===== config.mk =====
export PLATFORM = ihp-sg13g2
export DESIGN_NAME = fa_serial_adder_flat
export DESIGN_NICKNAME = d
export VERILOG_FILES = /design/src/rtl/fa_serial_adder_if.sv /design/src/rtl/fa_serial_adder.sv /design/src/flat_wrapper.sv
export SDC_FILE = /design/constraint.sdc
export NUM_CORES = 1
export LEC_CHECK = 0
export ABC_AREA = 1
export BUFFER_PORTS_ARGS = -buffer_cell sg13g2_buf_2
export CORE_ASPECT_RATIO = 1.25
export CORE_MARGIN = 20
export CORE_UTILIZATION = 56
export CTS_CLUSTER_DIAMETER = 80
export CTS_CLUSTER_SIZE = 4
export DETAILED_ROUTE_END_ITERATION = 10
export PLACE_DENSITY = 0.82
export SLEW_MARGIN = 20
export SYNTH_ARGS = -nofsm -noshare
export SYNTH_HDL_FRONTEND = slang
export SYNTH_SLANG_ARGS = --single-unit

===== constraint.sdc =====
create_clock -name clk -period 2 [get_ports clk]
set_input_delay 0 -clock clk [delete_from_list [all_inputs] [get_ports clk]]
set_output_delay 0 -clock clk [all_outputs]
set_load 0.05 [all_outputs]

===== src/rtl/fa_serial_adder_if.sv =====
// Operand/result bundle for fa_serial_adder; the sub signal exists only when
// FA_SERIAL_SUB_EN is defined.
interface fa_serial_adder_if #(
   parameter int WIDTH = 16
);
   logic             start;
   logic [WIDTH-1:0] a;
   logic [WIDTH-1:0] b;
   logic             cin;
`ifdef FA_SERIAL_SUB_EN
   logic             sub;
`endif
   logic             busy;
   logic             done;
   logic [WIDTH-1:0] sum;
   logic             cout;
   logic             ovf;

   modport master (
`ifdef FA_SERIAL_SUB_EN
      output sub,
`endif
      output start, a, b, cin,
      input  busy, done, sum, cout, ovf
   );

   modport slave (
`ifdef FA_SERIAL_SUB_EN
      input  sub,
`endif
      input  start, a, b, cin,
      output busy, done, sum, cout, ovf
   );
endinterface


===== src/rtl/fa_serial_adder.sv =====
// Slice-serial WIDTH-bit adder, SLICE bits per clock, LSB slice first.
// Optional subtract mode is enabled by defining FA_SERIAL_SUB_EN.
module fa_serial_adder #(
   parameter int WIDTH = 16,
   parameter int SLICE = 4
) (
   input  logic            clk,
   input  logic            reset,
   fa_serial_adder_if.slave bus
);

   localparam int N     = WIDTH / SLICE;
   localparam int CNT_W = $clog2(N + 1);

   typedef enum logic [0:0] {IDLE, RUN} state_t;

   state_t           state_q, state_nx;
   logic [WIDTH-1:0] a_q, a_nx;
   logic [WIDTH-1:0] b_q, b_nx;
   logic [WIDTH-1:0] sum_q, sum_nx;
   logic             carry_q, carry_nx;
   logic [CNT_W-1:0] cnt_q, cnt_nx;
   logic             busy_q, busy_nx;
   logic             done_q, done_nx;
   logic             cout_q, cout_nx;
   logic             ovf_q, ovf_nx;

   logic [SLICE:0]   slice_res;
   int               idx;

   function automatic logic [SLICE:0] slice_add(input logic [SLICE-1:0] x,
                                                input logic [SLICE-1:0] y,
                                                input logic             c);
      return {1'b0, x} + {1'b0, y} + {{SLICE{1'b0}}, c};
   endfunction

   // Carry into the MSB is recovered as x^y^s of that bit, so no extra slice tap is needed.
   function automatic logic signed_ovf(input logic x_msb, input logic y_msb,
                                       input logic s_msb, input logic c_out);
      return x_msb ^ y_msb ^ s_msb ^ c_out;
   endfunction

   assign idx       = int'(cnt_q) * SLICE;
   assign slice_res = slice_add(a_q[idx +: SLICE], b_q[idx +: SLICE], carry_q);

   always_comb begin
      state_nx = state_q;
      a_nx     = a_q;
      b_nx     = b_q;
      sum_nx   = sum_q;
      carry_nx = carry_q;
      cnt_nx   = cnt_q;
      busy_nx  = busy_q;
      done_nx  = done_q;
      cout_nx  = cout_q;
      ovf_nx   = ovf_q;
      case (state_q)
         IDLE: begin
            done_nx = 1'b0;
            if (bus.start) begin
               a_nx = bus.a;
`ifdef FA_SERIAL_SUB_EN
               if (bus.sub) begin
                  b_nx     = ~bus.b;
                  carry_nx = 1'b1;
               end else begin
                  b_nx     = bus.b;
                  carry_nx = bus.cin;
               end
`else
               b_nx     = bus.b;
               carry_nx = bus.cin;
`endif
               cnt_nx   = '0;
               busy_nx  = 1'b1;
               state_nx = RUN;
            end
         end
         RUN: begin
            sum_nx[idx +: SLICE] = slice_res[SLICE-1:0];
            carry_nx             = slice_res[SLICE];
            cnt_nx               = cnt_q + 1'b1;
            if (cnt_q == CNT_W'(N - 1)) begin
               cout_nx  = slice_res[SLICE];
               ovf_nx   = signed_ovf(a_q[WIDTH-1], b_q[WIDTH-1],
                                     slice_res[SLICE-1], slice_res[SLICE]);
               busy_nx  = 1'b0;
               done_nx  = 1'b1;
               state_nx = IDLE;
            end
         end
         default: state_nx = IDLE;
      endcase
   end

   always_ff @(posedge clk) begin
      if (reset) begin
         state_q <= IDLE;
         a_q     <= '0;
         b_q     <= '0;
         sum_q   <= '0;
         carry_q <= 1'b0;
         cnt_q   <= '0;
         busy_q  <= 1'b0;
         done_q  <= 1'b0;
         cout_q  <= 1'b0;
         ovf_q   <= 1'b0;
      end else begin
         state_q <= state_nx;
         a_q     <= a_nx;
         b_q     <= b_nx;
         sum_q   <= sum_nx;
         carry_q <= carry_nx;
         cnt_q   <= cnt_nx;
         busy_q  <= busy_nx;
         done_q  <= done_nx;
         cout_q  <= cout_nx;
         ovf_q   <= ovf_nx;
      end
   end

   assign bus.busy = busy_q;
   assign bus.done = done_q;
   assign bus.sum  = sum_q;
   assign bus.cout = cout_q;
   assign bus.ovf  = ovf_q;

endmodule


===== src/flat_wrapper.sv =====
// flat-port wrapper written by rule: the top's interface ports become plain ports
module fa_serial_adder_flat 
#(
   parameter int WIDTH = 16,
   parameter int SLICE = 4
)
  (clk, reset, bus_start, bus_a, bus_b, bus_cin, bus_busy, bus_done, bus_sum, bus_cout, bus_ovf);
  fa_serial_adder_if #(.WIDTH(WIDTH)) bus_i ();
  input  logic clk;
  input  logic reset;
  input wire logic [$bits(bus_i.start)-1:0] bus_start;
  input wire logic [$bits(bus_i.a)-1:0] bus_a;
  input wire logic [$bits(bus_i.b)-1:0] bus_b;
  input wire logic [$bits(bus_i.cin)-1:0] bus_cin;
  output wire logic [$bits(bus_i.busy)-1:0] bus_busy;
  output wire logic [$bits(bus_i.done)-1:0] bus_done;
  output wire logic [$bits(bus_i.sum)-1:0] bus_sum;
  output wire logic [$bits(bus_i.cout)-1:0] bus_cout;
  output wire logic [$bits(bus_i.ovf)-1:0] bus_ovf;
  assign bus_i.start = bus_start;
  assign bus_i.a = bus_a;
  assign bus_i.b = bus_b;
  assign bus_i.cin = bus_cin;
  assign bus_busy = bus_i.busy;
  assign bus_done = bus_i.done;
  assign bus_sum = bus_i.sum;
  assign bus_cout = bus_i.cout;
  assign bus_ovf = bus_i.ovf;
  fa_serial_adder #(.WIDTH(WIDTH), .SLICE(SLICE)) u_core (.clk(clk), .reset(reset), .bus(bus_i));
endmodule

# After elaboration in Yosys (flattened, before gate mapping)
# Cells that the tools add are included.
# totals
register_bits	57
input_bits	36
out_inout_bits	20
elab_cells	41
# op_classes
addsub	4
n_eq_ne	3
n_shift	4
mux	13
n_bitwise	4
n_reduce_logical	3
# ops
operator	count
$neg 5->33	1
$shift 4x33->16 const A	1
$shiftx 4x33->16	1
$shiftx 16x6->4	2
$bwmux 16	1
$pmux 1 s2	4
$mux 1	6
$pmux 3 s2	1
$reduce_and 2->1	3
$add 4x4->5	1
$add 5x1->5	1
$ne 2x2->1 const B	2
$add 3x1->3 const B	1
$eq 3x2->1 const B	1
$mux 3	1
$xor 1x1->1	3
$not 1->1	1

# Longest topological paths before layout
# Gate-level depths: netlist of run 1.
# logic_depth
depth_word	5
ltp_mapped	20
mapped_depth_nobuf	19

# Least setup slack after synthesis of run 1
# Ideal clock, no wire load.
# synth_path
path_type	flip-flop to flip-flop
startpoint	register u_core.cnt_q[0]
endpoint	register u_core.ovf_q, in the netlist u_core.bus.ovf
setup_ps	120
arrival_ps	1263
required_ps	1880
slack_ps	616
path_stages_with_launch	21
n_path_buf	1
period_less_slack_ps	1384
cell_sequence	dfrbpq_1 buf_16 nor2_2 nand2_2 nand2_2 nor2_2 nor2_2 nor2b_2 nand3_1 nand2_2 nand2_2 nand2_2 nand2_2 nand2_2 nand2_2 nand2_1 nand2_2 nand3_1 nand2_1 nand2_1 nor2b_1
# synth_between
elab_chain_cells	5
word_cells_on_any_way	8
cone_classes	add/sub (2); eq/ne (1); shift (2); bitwise (2); reduce/logical (1)
# synth_rtl
item	line_no	text
start, declared	fa_serial_adder.sv:22	logic [CNT_W-1:0] cnt_q, cnt_nx;
start signal, assigned	fa_serial_adder.sv:114	cnt_q <= cnt_nx;
$shiftx 16x6->4	fa_serial_adder.sv:44	assign slice_res = slice_add(a_q[idx +: SLICE], b_q[idx +: SLICE], carry_q);
$add 4x4->5	fa_serial_adder.sv:34	return {1'b0, x} + {1'b0, y} + {{SLICE{1'b0}}, c};
$add 5x1->5	fa_serial_adder.sv:34	
$xor 1x1->1 (2 in a row)	fa_serial_adder.sv:40	return x_msb ^ y_msb ^ s_msb ^ c_out;
end signal, assigned	fa_serial_adder.sv:118	ovf_q <= ovf_nx;
end, declared	fa_serial_adder.sv:26	logic ovf_q, ovf_nx;
# Several ways; a longest one is shown, not always the timed one.
# A chain may end at the register's enable or synchronous reset.

# Worst setup path in the final report of run 1
# Same ends and word-level chain as after synthesis.

==> results of run 1 <==
==> through the flow <==
step / hold WS (ns) / utilization [%]
after detailed placement: 0.166 / 69.4
after global routing: 0.179 / 81.1
after CTS: 0.184 / 81.1
final: 0.198 / 81.1
after global placement: 0.162 / 69.4
after floorplan: 0.0527 / -
==> synth_stat cells <==
master,instances
tiehi,1
nor2b_2,1
nor2_1,8
nor2b_1,3
inv_2,3
o21ai_1,51
buf_1,14
nand2b_1,1
nor3_1,3
nand3_1,11
nand2_2,11
nand2_1,28
xor2_1,1
nand2b_2,2
buf_2,1
and2_1,3
nor2_2,8
nand4_1,2
buf_16,1
dfrbpq_1,57
a22oi_1,10
a21oi_1,54
buf_8,1
inv_1,49
xnor2_1,2
a221oi_1,2
==> worst max-delay path, cell delays in order (launching register included) <==
cell      delay [ns]
dfrbpq_1        0.20
buf_1           0.19
inv_2           0.07
nor2_2          0.17
a22oi_1         0.12
and2_1          0.12
nor2_2          0.07
nand2b_2        0.05
nand2_2         0.04
nand2_2         0.06
nand2_2         0.05
nand2_2         0.06
nand3_1         0.06
nand2_1         0.09
nand2_2         0.05
nand3_1         0.07
nand2_1         0.04
nand2_1         0.05
nor2b_1         0.05
==> repair_timing <==
item	CTS	global route
gates resized for setup	0	0
hold buffers	36	0
endpoints found under the hold margin	38	0
==> cell families (layout without fill, tap and decap cells) <==
family	count (synthesis)	count (layout)	synth area share, %
flip-flops	57	57	54.5
AO/OA/AOI/OAI	117	117	21.3
AND/OR/NAND/NOR	81	81	14.1
buffers and inverters	69	190	9.14
other	1	57	0.142
XOR/XNOR	3	3	0.850
==> cell usage in the layout (no fill, tap or decap), types with 16 or more instances in the layout <==
| cell | n |
|---|---|
| a21oi_1 | 54 |
| buf_1 | 22 |
| buf_2 | 56 |
| buf_8 | 16 |
| dfrbpq_1 | 57 |
| dlygate4sd3_1 | 36 |
| inv_1 | 56 |
| nand2_1 | 28 |
| o21ai_1 | 51 |
| tiehi | 57 |
==> report_power, final <==
part | switching [W] | internal, W
Clock | 0.000330 | 0.000611
Sequential | 0.0000265 | 0.00162
Combinational | 0.000184 | 0.000124
==> final timing paths <==
kind,depth (start not counted),from,to,slack [ns]
worst max register to register,18,u_core.cnt_q[0],u_core.bus.ovf,0.26
worst max-delay path,18,u_core.cnt_q[0],u_core.bus.ovf,0.26
worst min-delay path,3,reset,u_core.carry_q,0.20
worst min register to register,2,u_core.bus.busy,u_core.bus.busy,0.29
==> registers in the layout, indices dropped and copies added, names as in the netlist <==
register	cells
u_core.carry_q	1
u_core.cnt_q	3
u_core.bus.ovf	1
u_core.a_q	16
u_core.bus.done	1
u_core.b_q	16
u_core.bus.sum	16
u_core.bus.busy	1
u_core.state_q	1
u_core.bus.cout	1
==> layer usage <==
| layer | part of all wire (%) | wire [um] | up-vias | global-route usage [%] |
|---|---|---|---|---|
| Metal5 | 0 | 0 | - | 0 |
| Metal4 | 4.7 | 501 | 0 | 0.0509 |
| Metal3 | 39 | 4200 | 75 | 11.2 |
| Metal2 | 56 | 6040 | 1185 | 23.7 |
| Metal1 | - | - | 1423 | - |
==> layout make-up <==
cell class,count,area share (%)
flip-flops and latches,57,39.7
multi-input cells,201,26.4
repair buffers,114,17.8
tie cells,57,5.88
clock buffers,17,5.57
inverters,52,4.10
clock inverters,7,0.542
==> metrics.txt, run 1 <==
WS Path Type flip-flop to flip-flop; area of the multi-input gates ~1900 um^2; fin area between 7000 and 8000 um^2; Cell Pwr Density 412 nW/um^2; Post-Synthesis Cells around 330; pre-CTS WS 0.278 ns; CP Data Required Time approximately 2.2 ns; DRC Markers 0; Worst Setup Start Kind flip-flop; violated checks max-fanout violations; area share of the largest cell type after synthesis 54.5%; Clock Tree Buf Depth 2; Detailed Place HPWL just under 8000 um; outcome complete, but fails checks; worst min path class primary input to flip-flop; Slew Viols, Final 0; Max-cap violations 0; pins over their fanout limit 1; chip height 147 um; Ports 56; Post-CTS Setup Repair Bufs 0; GPL Wtd Cong around 0.52; Slew HR 87.4%; antenna diode count 0; crit path DAT approximately 2.0 ns; post-synthesis sequential area ratio a little over half; Final nets around 540; CP max FO 8; first-pass GRT wire length around 17000 um; P&R area growth vs syn 37.3%; CP endpoint kind flip-flop; share of cells above drive strength 1 approximately a fifth; Clock Skews approximately 0.0066 ns; First-pass DRT Iterations 4; CTS tree built; core area ~8700 um^2; Layout fillers between 300 and 400; Yosys top cell by area dfrbpq_1; CTS H-tree lvls 4; die width 126 um; Total Power 0.00290 W; initial antenna violation count 0; minimum clock period 1.74 ns; # rows 27; vias in the first global route 2688; starting density of the core about three fifths; syn_area_per_cell around 16 um^2; Synth Register Bits 57; Post-DP Area around 6000 um^2; fmax around 570 MHz; top cells by area, synth dfrbpq_1 (55%), a21oi_1 (9.6%), o21ai_1 (9.0%); grt total ovfl 0; PnR worst setup slack about 0.26 ns; VDD IR-drop max 3.75 mV; Period Utilization, post-route between 80% and 90%; Reg clk slew, reported paths approximately 0.030 ns; Synth Warn # 1; placed insts around 450; setup TNS 0 ns; wire per inst between 20 and 25 um; total CTS buffers 17; combined area of all synthesized cells roughly 5000 um^2; Distinct cells, synth 26; largest net degree at the start of global routing 17; final hold violations 0; tap cells 0; full die area ~18000 um^2; drt total wl 10700 um; via count approximately 2700; I/O Buffers 55; Root Driver buf_4; non-filler cells, final around 510; drt via density approximately 5.3; Clock Latency Late Sink 0.33 ns; gr usage total roughly 8.3%; endpoints failing setup 0; RSZ-0062 raised after global routing false; post-route ant nets 0; P_leak 160 nW; FF+latch area 2790 um^2; Sink Count 57; Worst-Margin Slew between 0.3 and 0.4 ns; Iter 0 DRT Violations 210
(Power assumes the default switching activity.)
==> run 2, diff against run 1 <==
clock period = 1.7 ns   (was 2 ns; I/O delays follow)
==> run 2 against run 1 <==
- the run still ends with max-fanout violations unresolved
- combinational power rose by 23%
- clock skew fell by 0.0029 ns
- clock-buffer cell count did not move
- critical path depth fell by 2
- final cell count rose by 4.2%
- die area did not move
- maximum frequency rose by 8.8%
- routed wire length fell by 0.63%
- design area rose by 2.5%
- worst setup slack got worse by 0.16 ns
- sequential power rose by 18%
==> metrics.txt, run 2 (synthesized netlist as in run 1, its figures left out) <==
I/O Buffers 55 (unchanged); commonest non-fill, non-tap cells in the layout buf_2 (59), tiehi (57), inv_1 (56); Worst-Margin Slew 0.325 ns (+0.00955 ns); CTS H-tree lvls 4 (unchanged); First-pass DRT Iterations 6 (+2); starting density of the core 59.1% (unchanged); initial antenna violation count 0 (unchanged); grt total ovfl 0 (unchanged); Final nets 557 (+3.9%); Top delay family on crit path simple AND/OR/NAND/NOR gates; wire per inst 20.3 um (-4.6%); CP dominant cell by count nand2_2; CP Buf/Inv Count 2 (unchanged); VDD IR-drop max 4.66 mV (+24%); Iter 0 DRT Violations 209 (-0.48%); full die area 18400 um^2 (unchanged); Post-DP Area 6050 um^2 (+0.48%); Slew Viols, Final 0 (unchanged); P&R area growth vs syn 40.8%; Total Power 0.00343 W (+18%); fin area 7210 um^2 (+2.5%); endpoints failing setup 0 (unchanged); Sink Count 57 (unchanged); Detailed Place HPWL 7560 um (-1.7%); RSZ-0062 raised after global routing true; CP endpoint kind flip-flop; vias in the first global route 2741 (+2.0%); CP cell instances inv_2, nor2_2, nand2_1, nand4_1, buf_2, nand2b_2, nand2_2, nand2_2, nand2_2, nand2_2, nand3_1, nand3_1, nand3_1, nand2_1, nand2_1, nor2b_1; P_leak 152 nW (-4.8%); chip height 147 um (unchanged); CP Data Required Time 1.90 ns (-0.31 ns); die width 126 um (unchanged); Period Utilization, post-route 94.2% (+7.1 points); fmax 624 MHz (+8.8%); tap cells 0 (unchanged); gr usage total 8.07% (-0.28 points); CTS tree built; Max-cap violations 0 (unchanged); final hold violations 0 (unchanged); core area 8670 um^2 (unchanged); DRC Markers 0 (unchanged); GPL Wtd Cong 0.518 (-0.82%); Ports 56 (unchanged); leading cell type in the layout, fill and taps excluded buf_2; drt total wl 10700 um (-0.63%); via count 2746 (+2.3%); Clock Tree Buf Depth 2 (unchanged); Reg clk slew, reported paths 0.03 ns (about the same); pins over their fanout limit 1 (unchanged); antenna diode count 0 (unchanged); share of cells above drive strength 1 20.2% (+0.75 points); Root Driver buf_4; CP max FO 8 (unchanged); minimum clock period 1.60 ns (-0.141 ns); outcome complete, but fails checks; Clock Skews 0.00363 ns (-0.00293 ns); drt via density 5.22 (-1.7%); CP max stage delay 0.23 ns (+0.03 ns); post-route ant nets 0 (unchanged); Clock Latency Late Sink 0.32 ns (about the same); total CTS buffers 17 (unchanged); WS Path Type flip-flop to flip-flop; violated checks max-fanout violations; Crit-path slowest cell dfrbpq_2; Cell Pwr Density 475 nW/um^2 (+15%); # rows 27 (unchanged); first-pass GRT wire length 16600 um (-1.8%); worst min path class primary input to flip-flop; crit path DAT 1.80 ns (-0.15 ns); Worst Setup Start Kind flip-flop; Slew HR 87.1% (-0.38 points); largest net degree at the start of global routing 17 (unchanged)
-- run 2: changes by cell type in the layout (fill, tap and decap cells not counted), sizes merged --
cell / change
buf: +21
-- run 2: what timing repair did --
| item | 4_1_cts | 5_1_grt |
|---|---|---|
| hold buffers | 36 | 0 |
| endpoints found under the setup margin | 0 | 6 |
| hold endpoints to repair | 42 | 0 |
| setup buffers | 0 | 17 |
| resized for setup | 0 | 7 |
-- run 2: metal layers --
layer	GRT usage, %	vias to the layer above	share of wire (%)	routed length (um)
Metal5	0	-	0	0
Metal4	0.178	0	4.6	491
Metal3	11.7	75	40	4260
Metal2	21.7	1205	55	5920
Metal1	-	1466	-	-
-- run 2: worst paths after layout --
| path | from | end | slack [ns] | cells past startpoint |
|---|---|---|---|---|
| worst max-delay path | u_core.cnt_q[1] | u_core.bus.ovf | 0.1 | 16 |
| worst min-delay path | reset | u_core.cnt_q[2] | 0.21 | 3 |
| worst max register to register | u_core.cnt_q[1] | u_core.bus.ovf | 0.1 | 16 |
| worst min register to register | u_core.a_q[11] | u_core.a_q[11] | 0.29 | 2 |
-- run 2: metrics by stage --
step / hold slack (ns) / instances / setup WS (ns) / TNS, ns / utilization, %
final: 0.209 / 526 / 0.0985 / 0 / 83.2
after global routing: 0.187 / 526 / -0.0416 / -0.0416 / 83.2
after CTS: 0.190 / 509 / 0.0265 / 0 / 81.5
after detailed placement: 0.171 / 449 / 0.0374 / 0 / 69.7
after global placement: 0.161 / 449 / 0.139 / 0 / 69.7
after floorplan: 0.0527 / 384 / 0.316 / 0 / -
-- run 2: where the power goes --
group	switching [W]	total [W]	internal (W)
logic	0.000221	0.000380	0.000159
registers	0.0000336	0.00195	0.00191
clock network	0.000381	0.00110	0.000719
total	0.000635	0.00343	0.00279
-- run 2: area by class of cell --
class,count,area (um^2)
clock buffer,17,392
clock inverter,7,38.1
fill,314,1460
inverter,52,288
multi-input combinational,201,1870
sequential,57,2800
tie,57,414
timing repair buffer,135,1410
-- run 2: worst min-delay path, cell delays in order --
cell and delay, ns:
dlygate4sd3_1 0.35, buf_2 0.11, a221oi_1 0.04
==> run 3, diff against run 2 <==
CORE_UTILIZATION = 25   (was 56)
PLACE_DENSITY = not set   (was 0.82)
==> run 3 against run 2 <==
- the run still ends with max-fanout violations unresolved
- worst setup slack improved by 0.070 ns
- first-iteration DRC count fell by 39%
- total power rose by 24%
- via count fell by 3.1%
- sequential share of layout area fell by 1.2 points
- die area rose by 82%
- critical path type unchanged
- largest cell class unchanged
- largest power group unchanged
==> metrics.txt, run 3 (synthesized netlist as in run 1, its figures left out) <==
largest net degree at the start of global routing 17 (unchanged); P&R area growth vs syn 45.2%; gr usage total 4.74% (-3.3 points); Clock Latency Late Sink 0.29 ns (-0.03 ns); Worst Setup Start Kind flip-flop; outcome complete, but fails checks; share of cells above drive strength 1 20.2% (+0.044 points); minimum clock period 1.53 ns (-0.0700 ns); endpoints failing setup 0 (unchanged); Total Power 0.00425 W (+24%); First-pass DRT Iterations 4 (-2); initial antenna violation count 0 (unchanged); grt total ovfl 0 (unchanged); Layout fillers 1257 (+300%); post-route ant nets 0 (unchanged); final hold violations 0 (unchanged); pins over their fanout limit 1 (unchanged); I/O Buffers 55 (unchanged); core area 19800 um^2 (+130%); Hold Path Depth 3 (unchanged); chip height 200 um (+36%); Slew Viols, Final 0 (unchanged); die width 168 um (+34%); P_leak 822 nW (+440%); Clock Skews 0.00588 ns (+0.00224 ns); Final nets 541 (-2.9%); CP max FO 8 (unchanged); tap cells 0 (unchanged); crit path DAT 1.70 ns (-0.10 ns); GPL Wtd Cong 0.502 (-3.2%); Ports 56 (unchanged); CP Data Required Time 1.87 ns (-0.03 ns); worst min path class primary input to flip-flop; DRC Markers 0 (unchanged); worst r2r dst u_core.bus.ovf; Period Utilization, post-route 90.1% (-4.1 points); Max-cap violations 0 (unchanged); fmax 653 MHz (+4.6%); Iter 0 DRT Violations 128 (-39%); min-delay src reset; Clock Tree Buf Depth 2 (unchanged); full die area 33600 um^2 (+82%); first-pass GRT wire length 17400 um (+4.6%); total CTS buffers 17 (unchanged); commonest non-fill, non-tap cells in the layout buf_2 (57), tiehi (57), inv_1 (56); Hold EP u_core.carry_q; Root Driver buf_8; FF-to-FF path depth 16 (unchanged); starting density of the core 25.9% (-33 points); Slew HR 86.6% (-0.44 points); violated checks max-fanout violations; wire per inst 22.0 um (+8.4%); vias in the first global route 2712 (-1.1%); # rows 41 (+52%); CTS tree built; CTS H-tree lvls 4 (unchanged); Reg clk slew, reported paths 0.03 ns (about the same); via count 2660 (-3.1%); CP endpoint kind flip-flop; worst r2r src u_core.cnt_q[0]; Detailed Place HPWL 8640 um (+14%); Sink Count 57 (unchanged); VDD IR-drop max 6.28 mV (+35%); antenna diode count 0 (unchanged); drt total wl 11200 um (+5.1%); hold slack 0.245 ns (+0.0364 ns); drt via density 5.22 (about the same); Cell Pwr Density 571 nW/um^2 (+20%); Worst-Margin Slew 0.336 ns (+0.0109 ns); WS Path Type flip-flop to flip-flop; Reg2Reg Setup Slack 0.17 ns (+0.07 ns)
## run 3: cell types whose count changed in the layout (fill, tap and decap cells not counted), sizes merged
cell,change
buf,-15
dlygate4sd3,-1
## run 3: where the power goes
part | switching, W | internal (W) | total, W
clock | 0.000515 | 0.00142 | 0.00193
combinational | 0.000216 | 0.000151 | 0.000366
sequential | 0.0000351 | 0.00191 | 0.00195
total | 0.000766 | 0.00348 | 0.00425
## run 3: final cells by class
type / count / area, um^2 / area share (%)
Clock buffer: 17 / 749 / 10.1
Clock inverter: 7 / 38.1 / 0.512
Inverter: 52 / 292 / 3.93
Multi-Input combinational cell: 201 / 1870 / 25.1
Sequential cell: 57 / 2800 / 37.6
Tie cell: 57 / 414 / 5.56
Timing Repair Buffer: 119 / 1280 / 17.3
## run 3: stage by stage
step	instance area, um^2	instances	setup slack (ns)	TNS [ns]	util [%]
after floorplan	5530	384	0.316	0	-
after global placement	6020	446	0.152	0	30.4
after detailed placement	6020	446	0.0847	0	30.4
after CTS	7380	505	0.0782	0	37.3
after global routing	7440	510	-0.000291	-0.000291	37.6
final	7440	510	0.168	0	37.6
## run 3: layer usage
metal	global-route usage, %	wire (um)	vias to the layer above
Metal2	13.6	6430	1164
Metal5	0	0	-
Metal1	-	-	1436
Metal3	6.34	4390	60
Metal4	0	410	0
## run 3: worst max-delay path by stage
stage | to | startpoint | slack, ns | cells past startpoint
after floorplan | u_core.bus.ovf | u_core.cnt_q[0] | 0.32 | 20
after global placement | u_core.bus.ovf | u_core.cnt_q[0] | 0.15 | 17
after detailed placement | u_core.bus.ovf | u_core.cnt_q[0] | 0.08 | 17
after CTS | u_core.bus.ovf | u_core.cnt_q[1] | 0.08 | 17
after global routing | u_core.bus.ovf | u_core.cnt_q[0] | -0.0003 | 17
final | u_core.bus.ovf | u_core.cnt_q[0] | 0.17 | 16
## run 3: timing repair
item	CTS	global route
resized for setup	0	7
setup endpoints to repair	0	5
hold buffers	35	0
setup buffers	0	5
endpoints found under the hold margin	38	0
## run 3: worst max-delay path, cell delays in order, from the launching register on
cell      delay [ns]
dfrbpq_2        0.22
buf_2           0.11
nand2_1         0.08
inv_4           0.06
a22oi_1         0.08
nand2_1         0.10
nand2_1         0.06
inv_1           0.04
nor3_1          0.17
nand2_2         0.10
nand3_1         0.08
nand2_2         0.07
nand2_2         0.04
nand3_1         0.07
nand2_1         0.05
nand2_1         0.05
nor2b_1         0.05
